**src/rtl/pipe_stage_reg_pkg.sv**
```systemverilog
// Shared constants for the pipeline stage register: reset PC and exception codes.
// Stage registers import these so every stage agrees on reset/flush values.
package pipe_stage_reg_pkg;

  localparam logic [31:0] INITIAL_ADDRESS = 32'h0000_3000;

  localparam logic [4:0] EXC_NONE = 5'd0;
  localparam logic [4:0] EXC_INT  = 5'd0;
  localparam logic [4:0] EXC_ADEL = 5'd4;
  localparam logic [4:0] EXC_ADES = 5'd5;
  localparam logic [4:0] EXC_SYS  = 5'd8;
  localparam logic [4:0] EXC_RI   = 5'd10;
  localparam logic [4:0] EXC_OV   = 5'd12;

endpackage

```
**src/rtl/sat_counter.sv**
```systemverilog
// Saturating up-counter with synchronous clear; clear wins over increment.
module sat_counter #(
  parameter int W = 16
) (
  input  logic         clk,
  input  logic         rst_n,
  input  logic         inc,
  input  logic         clr,
  output logic [W-1:0] cnt
);

  always_ff @(posedge clk or negedge rst_n) begin
    if (!rst_n) begin
      cnt <= '0;
    end else if (clr) begin
      cnt <= '0;
    end else if (inc && (cnt != {W{1'b1}})) begin
      cnt <= cnt + W'(1);
    end
  end

endmodule

```
**src/rtl/pipe_stage_reg.sv**
```systemverilog
// One pipeline stage register: flush > hold > bubble > load, one-cycle latency.
// A bubble keeps in_pc/in_bd so a later exception still reports the right EPC.
module pipe_stage_reg
  import pipe_stage_reg_pkg::*;
#(
  parameter int          DATA_W   = 64,
  parameter int          TNEW_W   = 2,
  parameter int          TNEW_DEC = 1,
  parameter int          CNT_W    = 16,
  parameter logic [31:0] PC_RST   = INITIAL_ADDRESS
) (
  input  logic              clk,
  input  logic              reset,
  input  logic              hold,
  input  logic              flush,
  input  logic              bubble,
  input  logic              cnt_clr,
  input  logic [DATA_W-1:0] in_data,
  input  logic [31:0]       in_instr,
  input  logic [31:0]       in_pc,
  input  logic [4:0]        in_a3,
  input  logic [TNEW_W-1:0] in_tnew,
  input  logic [4:0]        in_exc,
  input  logic              in_bd,
  output logic              out_valid,
  output logic [DATA_W-1:0] out_data,
  output logic [31:0]       out_instr,
  output logic [31:0]       out_pc,
  output logic [4:0]        out_a3,
  output logic [TNEW_W-1:0] out_tnew,
  output logic [4:0]        out_exc,
  output logic              out_bd,
  output logic [CNT_W-1:0]  bubble_cnt
);

  logic take_bubble;

  assign take_bubble = bubble && !hold && !flush;

  function automatic logic [TNEW_W-1:0] sat_dec(input logic [TNEW_W-1:0] x);
    return (x == '0) ? '0 : x - TNEW_W'(1);
  endfunction

  always_ff @(posedge clk or negedge reset) begin
    if (!reset) begin
      out_valid <= 1'b0;
      out_data  <= '0;
      out_instr <= '0;
      out_pc    <= PC_RST;
      out_a3    <= '0;
      out_tnew  <= '0;
      out_exc   <= EXC_NONE;
      out_bd    <= 1'b0;
    end else if (flush) begin
      out_valid <= 1'b0;
      out_data  <= '0;
      out_instr <= '0;
      out_pc    <= PC_RST;
      out_a3    <= '0;
      out_tnew  <= '0;
      out_exc   <= EXC_NONE;
      out_bd    <= 1'b0;
    end else if (hold) begin
      out_valid <= out_valid;
    end else if (bubble) begin
      // a3 forced to zero so hazard logic never forwards from a bubble
      out_valid <= 1'b0;
      out_data  <= '0;
      out_instr <= '0;
      out_pc    <= in_pc;
      out_a3    <= '0;
      out_tnew  <= '0;
      out_exc   <= EXC_NONE;
      out_bd    <= in_bd;
    end else begin
      out_valid <= 1'b1;
      out_data  <= in_data;
      out_instr <= in_instr;
      out_pc    <= in_pc;
      out_a3    <= in_a3;
      out_tnew  <= (TNEW_DEC != 0) ? sat_dec(in_tnew) : in_tnew;
      out_exc   <= in_exc;
      out_bd    <= in_bd;
    end
  end

  sat_counter #(.W(CNT_W)) u_bubble_cnt (
    .clk   (clk),
    .rst_n (reset),
    .inc   (take_bubble),
    .clr   (cnt_clr),
    .cnt   (bubble_cnt)
  );

endmodule

```
**config.mk**
```make
export PLATFORM = asap7
export DESIGN_NAME = pipe_stage_reg
export DESIGN_NICKNAME = d
export VERILOG_FILES = /design/src/rtl/pipe_stage_reg_pkg.sv /design/src/rtl/sat_counter.sv /design/src/rtl/pipe_stage_reg.sv
export SDC_FILE = /design/constraint.sdc
export NUM_CORES = 1
export LEC_CHECK = 0
export BUFFER_PORTS_ARGS = -buffer_cell BUFx2_ASAP7_75t_R
export CAP_MARGIN = 20
export CORE_UTILIZATION = 54
export CORNER = TC
export DETAILED_ROUTE_END_ITERATION = 10
export GPL_TIMING_DRIVEN = 0
export HOLD_SLACK_MARGIN = 10.0
export PLACE_DENSITY_LB_ADDON = 0.05
export SLEW_MARGIN = 20
export SYNTH_ARGS = -nofsm -noshare
export SYNTH_HDL_FRONTEND = slang
export SYNTH_SLANG_ARGS = --single-unit
```
**constraint.sdc**
```tcl
# times in ps, capacitances in fF
create_clock -name clk -period 650 [get_ports clk]
set_clock_uncertainty 20 [all_clocks]
set_input_delay 32.5 -clock clk [delete_from_list [all_inputs] [get_ports clk]]
set_output_delay 32.5 -clock clk [all_outputs]
set_load 3 [all_outputs]
```
==> impl_metrics.json, run 1 <==
{
  "cts_sinks": 158,
  "grt_max_degree": 63,
  "status": "did not finish",
  "stop_stage": "global routing",
  "synth_xor_area_share_pct": 0.651,
  "numCtsBuffers": 17,
  "row_count": 49,
  "synth-simple-area-share_pct": 9.67,
  "error_line": "[ERROR DPL-0033] detailed placement checks failed during check placement.",
  "synthesis.area_um2": 98.5,
  "start_util_pct": 55.4,
  "synthArstFlopShare_pct": 100,
  "port_buffers": 303,
  "synthTopCellsByCount": "163 x INVx1, 158 x DFFASRHQNx1, 108 x AO32x1",
  "ys_ff_latch": 158,
  "yosysWarnings": 1,
  "synth_comb_area_leader": "compound AO/OA/AOI/OAI gates",
  "avgSynthCellArea_um2": 0.154,
  "synth_cell_type_count": 27,
  "place_ws_ps": 337,
  "place_inst": 1199,
  "cts_max_level": 4,
  "io_pins": 305,
  "cts_max_path_buffers": 2,
  "synth_flop_cell": "DFFASRHQNx1",
  "hpwl_mm": 1.89,
  "place.gp.congestion": 0.583,
  "synthAdderAreaFrac_pct": 0,
  "synth_compound_area_share_pct": 17.9,
  "synthCells": 639,
  "die_y_um": 15.5,
  "synth_top_area_share_pct": 60.8,
  "die_w_um": 15.5,
  "synth_area_leaders": "DFFASRHQNx1 61%, AO32x1 13%, INVx1 7.2%",
  "root_buffer": "BUFx4",
  "synth.most_common_cell": "INVx1",
  "synth_top_area_cell": "DFFASRHQNx1",
  "synth_seq_area_share_pct": 60.8
}
==> what timing repair did <==
action / CTS
setup buffers: 0
endpoints found under the hold margin: 315
hold buffers: 249
gates resized for setup: 0
==> through the flow <==
step,cell area [um2],util (%)
after floorplan,105,-
after global placement,130,73.2
after detailed placement,131,73.8
after CTS,154,86.8
==> logic make-up after synthesis <==
| kind of cell | count (synthesis) |
|---|---|
| simple gates | 105 |
| compound gates | 160 |
| buf+inv | 211 |
| xor+xnor | 4 |
| flops | 158 |
| other cells | 1 |
==> run 2: changes to the inputs <==
CORE_UTILIZATION = 40   (was 54)
HOLD_SLACK_MARGIN = unset   (was 10.0)
PLACE_DENSITY_LB_ADDON = 0.15   (was 0.05)
==> impl_metrics.json, run 2 <==
{
  "max-slew-margin-rel_pct": 51.2,
  "min_path_type": "in2reg",
  "first_pass_iters": 4,
  "cp_data_arrival_time_ps": 378,
  "max-cap-violations": 0,
  "drc": 0,
  "max_clock_freq_mhz": 3010,
  "pwr-share-clk_pct": 42.5,
  "crit_start": "u_bubble_cnt.cnt[5]",
  "min_from": "cnt_clr",
  "grt_max_degree": 67,
  "nNetsFinal": 1809,
  "cts_max_level": 4,
  "yosysWarnings": 1,
  "die_w_um": 17.7,
  "cts_hold_buffers": 250,
  "cts_resized": 0,
  "fin_crit_sh_pct": 51.1,
  "r2r_cells": 7,
  "clock_latency_ps": 86,
  "routed_wirelength_mm": 3.39,
  "synthTopCellsByCount": "163 x INVx1, 158 x DFFASRHQNx1, 108 x AO32x1",
  "cts_setup_buffers": 0,
  "die_y_um": 17.7,
  "drv_slew": 0,
  "hold_viol": 0,
  "avgSynthCellArea_um2": 0.154,
  "cts_tree": "done",
  "io_pins": 305,
  "holdPathEnd": "u_bubble_cnt.cnt[12]",
  "synthesis.area_um2": 98.5,
  "root_buffer": "BUFx4",
  "endpoint_kind": "flop",
  "grt_pass1_wl_mm": 4.28,
  "setup_tns_ps": 0,
  "synth.most_common_cell": "INVx1",
  "synth_top_area_share_pct": 60.8,
  "p_switching_mw": 0.199,
  "ys_ff_latch": 158,
  "synth_seq_area_share_pct": 60.8,
  "grt_pass1_vias": 8393,
  "powerDensity_nw_per_um2": 3360,
  "synth_flop_cell": "DFFASRHQNx1",
  "irDropWorstVdd_mv": 1.38,
  "regToRegStartpoint": "u_bubble_cnt.cnt[5]",
  "status": "completed",
  "diodes": 0,
  "combPwrFrac_pct": 25.2,
  "drt_iter0_markers": 242,
  "drive_above_1_share_pct": 60.5,
  "start_util_pct": 40.9,
  "layout_commonest_cell": "BUFx2",
  "numCtsBuffers": 17,
  "dieArea_um2": 313,
  "required_ps": 695,
  "reg_top3": "out_data (64), out_instr (32), out_pc (32)",
  "drt.antenna.violating_nets": 0,
  "rsz0062_at_grt": "no",
  "cts_max_path_buffers": 2,
  "track_usage_pct": 10.5,
  "via_per_inst": 6.07,
  "place_ws_ps": 335,
  "swShare_pct": 33.6,
  "largest_register_ffs": 64,
  "layout_setup_ws_ps": 318,
  "worst_pin_slew_ps": 156,
  "critPathLaunchType": "flop",
  "largest-register": "out_data",
  "total_leakage_power_nw": 140,
  "p_seq_share_pct": 32.4,
  "rr_endpoint": "u_bubble_cnt.cnt[12]",
  "port_buffers": 303,
  "hpwl_mm": 1.93,
  "totalPowerFinal_mw": 0.593,
  "wire_per_inst_um": 1.90,
  "synth_top_area_cell": "DFFASRHQNx1",
  "clkTransAtPathRegs_ps": 18,
  "n_fill_cell": 1068,
  "row_count": 57,
  "vias": 10900,
  "area_delta_synth_final_pct": 79.3,
  "path_class": "reg2reg",
  "p_int_mw": 0.394,
  "final_area_um2": 177,
  "setup_viol": 0,
  "r2r_slack_ps": 318,
  "hold_depth": 6,
  "overflow": 0,
  "synth_cell_type_count": 27,
  "crit_fanout": 10,
  "core-area_um2": 241,
  "cts_sinks": 158,
  "finalCriticalPeriod_ps": 332,
  "synthCells": 639,
  "final_cell_mix": "889 x BUFx2, 163 x INVx1, 158 x DFFASRHQNx1, 158 x TIEHIx1, 108 x AO32x1",
  "synth_area_leaders": "DFFASRHQNx1 61%, AO32x1 13%, INVx1 7.2%",
  "placed_cell_area_um2": 132,
  "place.gp.congestion": 0.554,
  "synthArstFlopShare_pct": 100
}
==> run 2: cell counts after synthesis <==
Identical to the previous run, type by type.
==> run 2: cells by family after synthesis <==
family / after synthesis / synth area share (%)
buffers and inverters: 211 / 10.9
AO/OA/AOI/OAI: 160 / 17.9
flip-flops: 158 / 60.8
AND/OR/NAND/NOR: 105 / 9.67
XOR/XNOR: 4 / 0.651
other: 1 / 0.0444
==> run 2: cell type report <==
type / instances / area [um2] / share of cell area [%]
well taps: 114 / 3.32 / 1.88
inverters: 163 / 7.13 / 4.04
flip-flops and latches: 158 / 59.9 / 33.9
multi-input cells: 269 / 27.8 / 15.7
repair buffers: 847 / 62.5 / 35.4
plain buffers: 48 / 3.63 / 2.06
tie cells: 158 / 6.91 / 3.91
clock inverters: 13 / 1.74 / 0.983
clock buffers: 19 / 3.62 / 2.05
==> run 2: through the flow <==
step | hold slack (ps) | instances | utilization, %
floorplan | -14.2 | 796 | -
global placement | 30.6 | 1213 | 54.3
detailed placement | 13.9 | 1215 | 54.7
CTS | -54.4 | 1497 | 64.4
global route | 0.929 | 1789 | 73.3
finish | 4.43 | 1789 | 73.3
==> run 2: per-layer routing <==
layer  wire length [um]  global-route usage (%)
M6                    0                       0
M7                    0                       0
M5                  149                    3.93
M3                 1730                    19.5
M4                  465                    5.23
M2                 1040                    23.5
==> run 2: how the worst max path moves through the flow <==
stage / to / slack [ps] / depth (start not counted)
after global routing: u_bubble_cnt.cnt[12] / 307 / 7
after floorplan: u_bubble_cnt.cnt[5] / 350 / 6
final: u_bubble_cnt.cnt[12] / 318 / 7
after detailed placement: u_bubble_cnt.cnt[5] / 335 / 6
after CTS: u_bubble_cnt.cnt[12] / 320 / 7
after global placement: out_pc[12] / 182 / 1
==> run 2: power by group through the flow <==
stage | Clock [mW] | Combinational [mW] | Sequential [mW]
after floorplan | 0 | 0.0517 | 0.196
after global placement | 0 | 0.0899 | 0.196
after detailed placement | 0 | 0.0921 | 0.196
after CTS | 0.253 | 0.115 | 0.192
after global routing | 0.262 | 0.155 | 0.192
final | 0.252 | 0.149 | 0.192
==> run 2: critical path, stage by stage (launching register included) <==
cell and delay, ps:
DFFASRHQNx1 83, OR4x2 65, OR3x1 42, NAND2x2 19, BUFx6f 26, NOR2x1 18
AOI211x1 16, BUFx2 21
Power figures use the tool's default switching activity.
==> run 3: changes to the inputs <==
clock period = 320 ps   (was 650 ps; I/O delays follow)
==> impl_metrics.json, run 3 (same netlist as run 2, synthesis figures left out) <==
{
  "required_ps": 366,
  "drt.antenna.violating_nets": 0,
  "cts_tree": "done",
  "slowest_stage": "DFFASRHQNx1",
  "place.gp.congestion": 0.554,
  "fin_crit_sh_pct": 96.3,
  "r2r_cells": 6,
  "crit_fanout": 10,
  "diodes": 0,
  "core-area_um2": 241,
  "final_area_um2": 178,
  "largest-register": "out_data",
  "max-slew-margin-rel_pct": 52.9,
  "numCtsBuffers": 17,
  "critPathLaunchType": "flop",
  "grt_pass1_wl_mm": 4.28,
  "root_buffer": "BUFx4",
  "wire_per_inst_um": 1.80,
  "n_fill_cell": 1114,
  "final_core_util_pct": 73.7,
  "reg_top3": "out_data (64), out_instr (32), out_pc (32)",
  "final_cell_mix": "898 x BUFx2, 163 x INVx1, 158 x DFFASRHQNx1, 158 x TIEHIx1, 108 x AO32x1",
  "rsz0062_at_grt": "no",
  "cts_resized": 0,
  "r2r_slack_ps": 12,
  "cp_num_buf_inv": 1,
  "start_util_pct": 40.9,
  "track_usage_pct": 10.5,
  "die_w_um": 17.7,
  "hpwl_mm": 1.93,
  "cts_max_path_buffers": 2,
  "wl_m2_mm": 1.03,
  "m3_length_mm": 1.63,
  "grt_pass1_vias": 8393,
  "crit_chain": "OR4x2, OR3x1, NAND2x2, BUFx6f, OR3x1, AND3x2",
  "hold_viol": 73,
  "largest_register_ffs": 64,
  "status": "complete, but fails checks",
  "wl_m4_um": 445,
  "setup_viol": 0,
  "placed_cell_area_um2": 132,
  "port_buffers": 303,
  "path_class": "reg2reg",
  "dieArea_um2": 313,
  "timing.hold.ws_ps": -30.5,
  "endpoint_kind": "flop",
  "failed_checks": "hold timing",
  "regToRegStartpoint": "u_bubble_cnt.cnt[6]",
  "min_path_type": "in2reg",
  "clock_latency_ps": 86,
  "rr_endpoint": "u_bubble_cnt.cnt[5]",
  "nNetsFinal": 1822,
  "worst-path-stages": 6,
  "first_pass_iters": 4,
  "max-cap-violations": 0,
  "crit_top_cell": "OR3x1",
  "crit_start": "u_bubble_cnt.cnt[6]",
  "die_y_um": 17.7,
  "row_count": 57,
  "powerDensity_nw_per_um2": 6760,
  "routed_wirelength_mm": 3.25,
  "drt_iter0_markers": 223,
  "drv_slew": 0,
  "cts_max_level": 4,
  "layout_setup_ws_ps": 12.0,
  "layout_commonest_cell": "BUFx2",
  "place_ws_ps": 5.12,
  "max_clock_freq_mhz": 3250,
  "cts_sinks": 158,
  "overflow": 0,
  "grt_max_degree": 67,
  "via_per_inst": 5.91,
  "drc": 0,
  "finalCriticalPeriod_ps": 308,
  "crit_end": "u_bubble_cnt.cnt[5]",
  "worst_pin_slew_ps": 151,
  "cp_data_arrival_time_ps": 354,
  "clkTransAtPathRegs_ps": 17,
  "vias": 10700,
  "area_delta_synth_final_pct": 80.3,
  "io_pins": 305,
  "drive_above_1_share_pct": 60.8,
  "max_stage_delay_ps": 72,
  "setup_tns_ps": 0,
  "irDropWorstVdd_mv": 2.79,
  "total_leakage_power_nw": 143,
  "cpLargestDelayFamily": "simple AND/OR/NAND/NOR gates"
}
==> run 3: routing by layer <==
layer,vias to the layer above,track usage [%],part of all wire [%]
M5,0,3.93,4.5
M2,5575,23.5,32
M3,878,19.5,50
M1,4039,-,-
M6,0,0,0
M4,163,5.23,14
M7,-,0,0
==> run 3: final cells by class <==
type | instances | area (um2) | area share, %
Buffer | 48 | 3.63 | 2.04
Tie cell | 158 | 6.91 | 3.89
Clock buffer | 19 | 3.62 | 2.04
Clock inverter | 13 | 1.74 | 0.977
Inverter | 163 | 7.13 | 4.01
Multi-Input combinational cell | 269 | 27.8 | 15.6
Tap cell | 114 | 3.32 | 1.87
Timing Repair Buffer | 860 | 63.6 | 35.8
Sequential cell | 158 | 59.9 | 33.7
==> run 3: tightest hold or removal path: stages <==
cell    delay [ps]
BUFx2           15
OR2x2           22
AO21x1          19
BUFx2           17
==> run 3: power breakdown <==
part | internal, mW | switching, mW
registers | 0.382 | 0.00714
clock network | 0.256 | 0.253
logic | 0.162 | 0.140
==> run 3: worst min path at each step <==
| stage | cells after the start | slack [ps] | start | end |
|---|---|---|---|---|
| 2_1_floorplan | 0 | -31 | reset | out_pc[12] |
| 6_report | 4 | -31 | in_pc[13] | out_pc[13] |
| 4_1_cts | 2 | -71 | in_instr[12] | out_instr[12] |
| 3_3_place_gp | 2 | 14 | cnt_clr | u_bubble_cnt.cnt[12] |
| 3_5_place_dp | 1 | -3 | reset | out_data[55] |
| 5_1_grt | 4 | -35 | in_pc[13] | out_pc[13] |
==> run 3: timing repair <==
item,CTS,global route
endpoints found under the hold margin,258,151
hold buffers,250,301
setup endpoints to repair,0,2
setup buffers,0,4
==> run 3: per-stage QoR <==
stage	std cells	total power, mW
after global routing	1802	1.23
after floorplan	796	0.503
after detailed placement	1215	0.585
final	1802	1.20
after global placement	1213	0.581
after CTS	1497	1.14
==> run 4: changes to the inputs <==
ABC_AREA = 1   (was unset)
==> impl_metrics.json, run 4 <==
{
  "synthArstFlopShare_pct": 100,
  "powerDensity_nw_per_um2": 6760,
  "regToRegStartpoint": "u_bubble_cnt.cnt[0]",
  "crit_end": "u_bubble_cnt.cnt[11]",
  "area_delta_synth_final_pct": 80.1,
  "p_seq_share_pct": 33.1,
  "layout_setup_ws_ps": 15.4,
  "swShare_pct": 34.2,
  "cts_max_path_buffers": 2,
  "avgSynthCellArea_um2": 0.159,
  "diodes": 0,
  "min_path_type": "in2reg",
  "drt.antenna.violating_nets": 0,
  "max-cap-violations": 0,
  "synthCells": 624,
  "via_per_inst": 6.09,
  "reg_top3": "out_data (64), out_instr (32), out_pc (32)",
  "critPathLaunchType": "flop",
  "track_usage_pct": 11.0,
  "die_w_um": 17.7,
  "synthTopCellsByCount": "167 x INVx1, 158 x DFFASRHQNx1, 108 x AO32x1",
  "r2r_slack_ps": 15,
  "numCtsBuffers": 17,
  "synth_comb_area_leader": "compound AO/OA/AOI/OAI gates",
  "path_class": "reg2reg",
  "synth_compound_area_share_pct": 20.6,
  "drt_iter0_markers": 188,
  "rsz0062_at_grt": "no",
  "drive_above_1_share_pct": 57.0,
  "synth_area_leaders": "DFFASRHQNx1 60%, AO32x1 13%, INVx1 7.4%",
  "max-slew-margin-rel_pct": 35.5,
  "drv_slew": 0,
  "irDropWorstVdd_mv": 3.33,
  "first_pass_iters": 6,
  "wire_per_inst_um": 1.89,
  "synth.most_common_cell": "INVx1",
  "routed_wirelength_mm": 3.38,
  "failed_checks": "hold timing",
  "dieArea_um2": 314,
  "status": "complete, but fails checks",
  "grt_pass1_vias": 8839,
  "cts_max_level": 4,
  "stdcell_count": 1784,
  "place_inst": 1200,
  "placed_cell_area_um2": 132,
  "start_util_pct": 41.1,
  "fin_crit_sh_pct": 95.2,
  "place_ws_ps": -22.9,
  "worst_pin_slew_ps": 206,
  "nNetsFinal": 1805,
  "cts_sinks": 158,
  "synth_top_area_cell": "DFFASRHQNx1",
  "hpwl_mm": 2.02,
  "grt_pass1_wl_mm": 4.46,
  "drc": 0,
  "finalCriticalPeriod_ps": 305,
  "overflow": 0,
  "setup_viol": 0,
  "layout_commonest_cell": "BUFx2",
  "synthAdderAreaFrac_pct": 0,
  "ys_ff_latch": 158,
  "required_ps": 364,
  "synth_cell_type_count": 21,
  "r2r_cells": 8,
  "crit_start": "u_bubble_cnt.cnt[0]",
  "place.gp.congestion": 0.573,
  "endpoint_kind": "flop",
  "synth_seq_area_share_pct": 60.5,
  "synth_top_area_share_pct": 60.5,
  "grt_max_degree": 62,
  "synth_xor_area_share_pct": 0.324,
  "synth_flop_cell": "DFFASRHQNx1",
  "final_area_um2": 178,
  "final_core_util_pct": 74.0,
  "clkTransAtPathRegs_ps": 19,
  "p_int_mw": 0.793,
  "largest-register": "out_data",
  "root_buffer": "BUFx4",
  "hold_viol": 85,
  "port_buffers": 303,
  "yosysWarnings": 1,
  "row_count": 57,
  "crit_fanout": 10,
  "max_clock_freq_mhz": 3280,
  "die_y_um": 17.7,
  "p_switching_mw": 0.412,
  "io_pins": 305,
  "core-area_um2": 241,
  "largest_register_ffs": 64,
  "cts_tree": "done",
  "final_cell_mix": "895 x BUFx2, 167 x INVx1, 158 x DFFASRHQNx1, 158 x TIEHIx1, 108 x AO32x1",
  "timing.hold.ws_ps": -16.3,
  "vias": 10900,
  "clock_latency_ps": 87,
  "total_leakage_power_nw": 136,
  "combPwrFrac_pct": 25.5,
  "rr_endpoint": "u_bubble_cnt.cnt[11]",
  "synth-simple-area-share_pct": 7.51,
  "pwr-share-clk_pct": 41.4,
  "synthesis.area_um2": 99.0,
  "cp_data_arrival_time_ps": 349
}
[run 4: timing repair]
item | 4_1_cts | 5_1_grt
cloned | 0 | 0
setup buffers | 4 | 0
pin swaps | 1 | 0
hold buffers | 250 | 299
hold endpoints to repair | 315 | 157
gates resized for setup | 0 | 1
setup endpoints to repair | 13 | 1
[run 4: critical path, cell delays in order (launching register included)]
cell and delay (ps):
DFFASRHQNx1 71, NOR2x2 29, NAND2x2 26, NOR2x2 30
NAND2x2 21, AOI21x1 15, BUFx6f 24, BUFx12f 23
OAI21x1 14
[run 4: per-stage QoR]
stage               total power [mW]  setup TNS (ps)
floorplan                      0.513               0
global placement               0.596            -823
detailed placement             0.600            -157
CTS                             1.14               0
global route                    1.24               0
finish                          1.21               0
[run 4: logic make-up after synthesis]
group	count (synthesis)
buffers and inverters	213
AOI/OAI and AO/OA	173
DFF	158
and+or+nand+nor	77
xor gates and xnor gates	2
other	1
[run 4: how the worst min path moves through the flow]
stage	from	endpoint	slack, ps	cells past startpoint
floorplan	reset	out_pc[12]	-31	0
global placement	in_pc[29]	out_pc[29]	21	2
detailed placement	reset	out_data[53]	1	1
CTS	in_data[20]	out_data[20]	-68	2
global route	in_instr[29]	out_instr[29]	-21	5
finish	in_data[10]	out_data[10]	-16	5
[run 4: routing by layer]
layer | up-vias | wire [um] | track usage, %
M2 | 5681 | 1040 | 23.2
M7 | - | 0 | 0
M6 | 0 | 0 | 0
M4 | 204 | 442 | 5.25
M3 | 970 | 1710 | 21.0
M1 | 4007 | - | -
M5 | 0 | 182 | 4.95
[run 4: cell type report]
| cell class | count | area [um2] |
|---|---|---|
| repair buffers | 858 | 63.5 |
| plain buffers | 46 | 3.63 |
| clock buffers | 18 | 3.44 |
| clock inverters | 13 | 2.16 |
| inverters | 167 | 7.30 |
| tie cells | 158 | 6.91 |
| flip-flops and latches | 158 | 59.9 |
| fillers | 1135 | 62.7 |
| multi-input cells | 252 | 28.2 |
| well taps | 114 | 3.32 |
[run 4: power by group through the flow]
stage | logic (mW) | clock network (mW) | registers, mW
global route | 0.321 | 0.518 | 0.400
CTS | 0.243 | 0.503 | 0.399
floorplan | 0.106 | 0 | 0.407
finish | 0.308 | 0.499 | 0.399
global placement | 0.188 | 0 | 0.408
detailed placement | 0.193 | 0 | 0.408
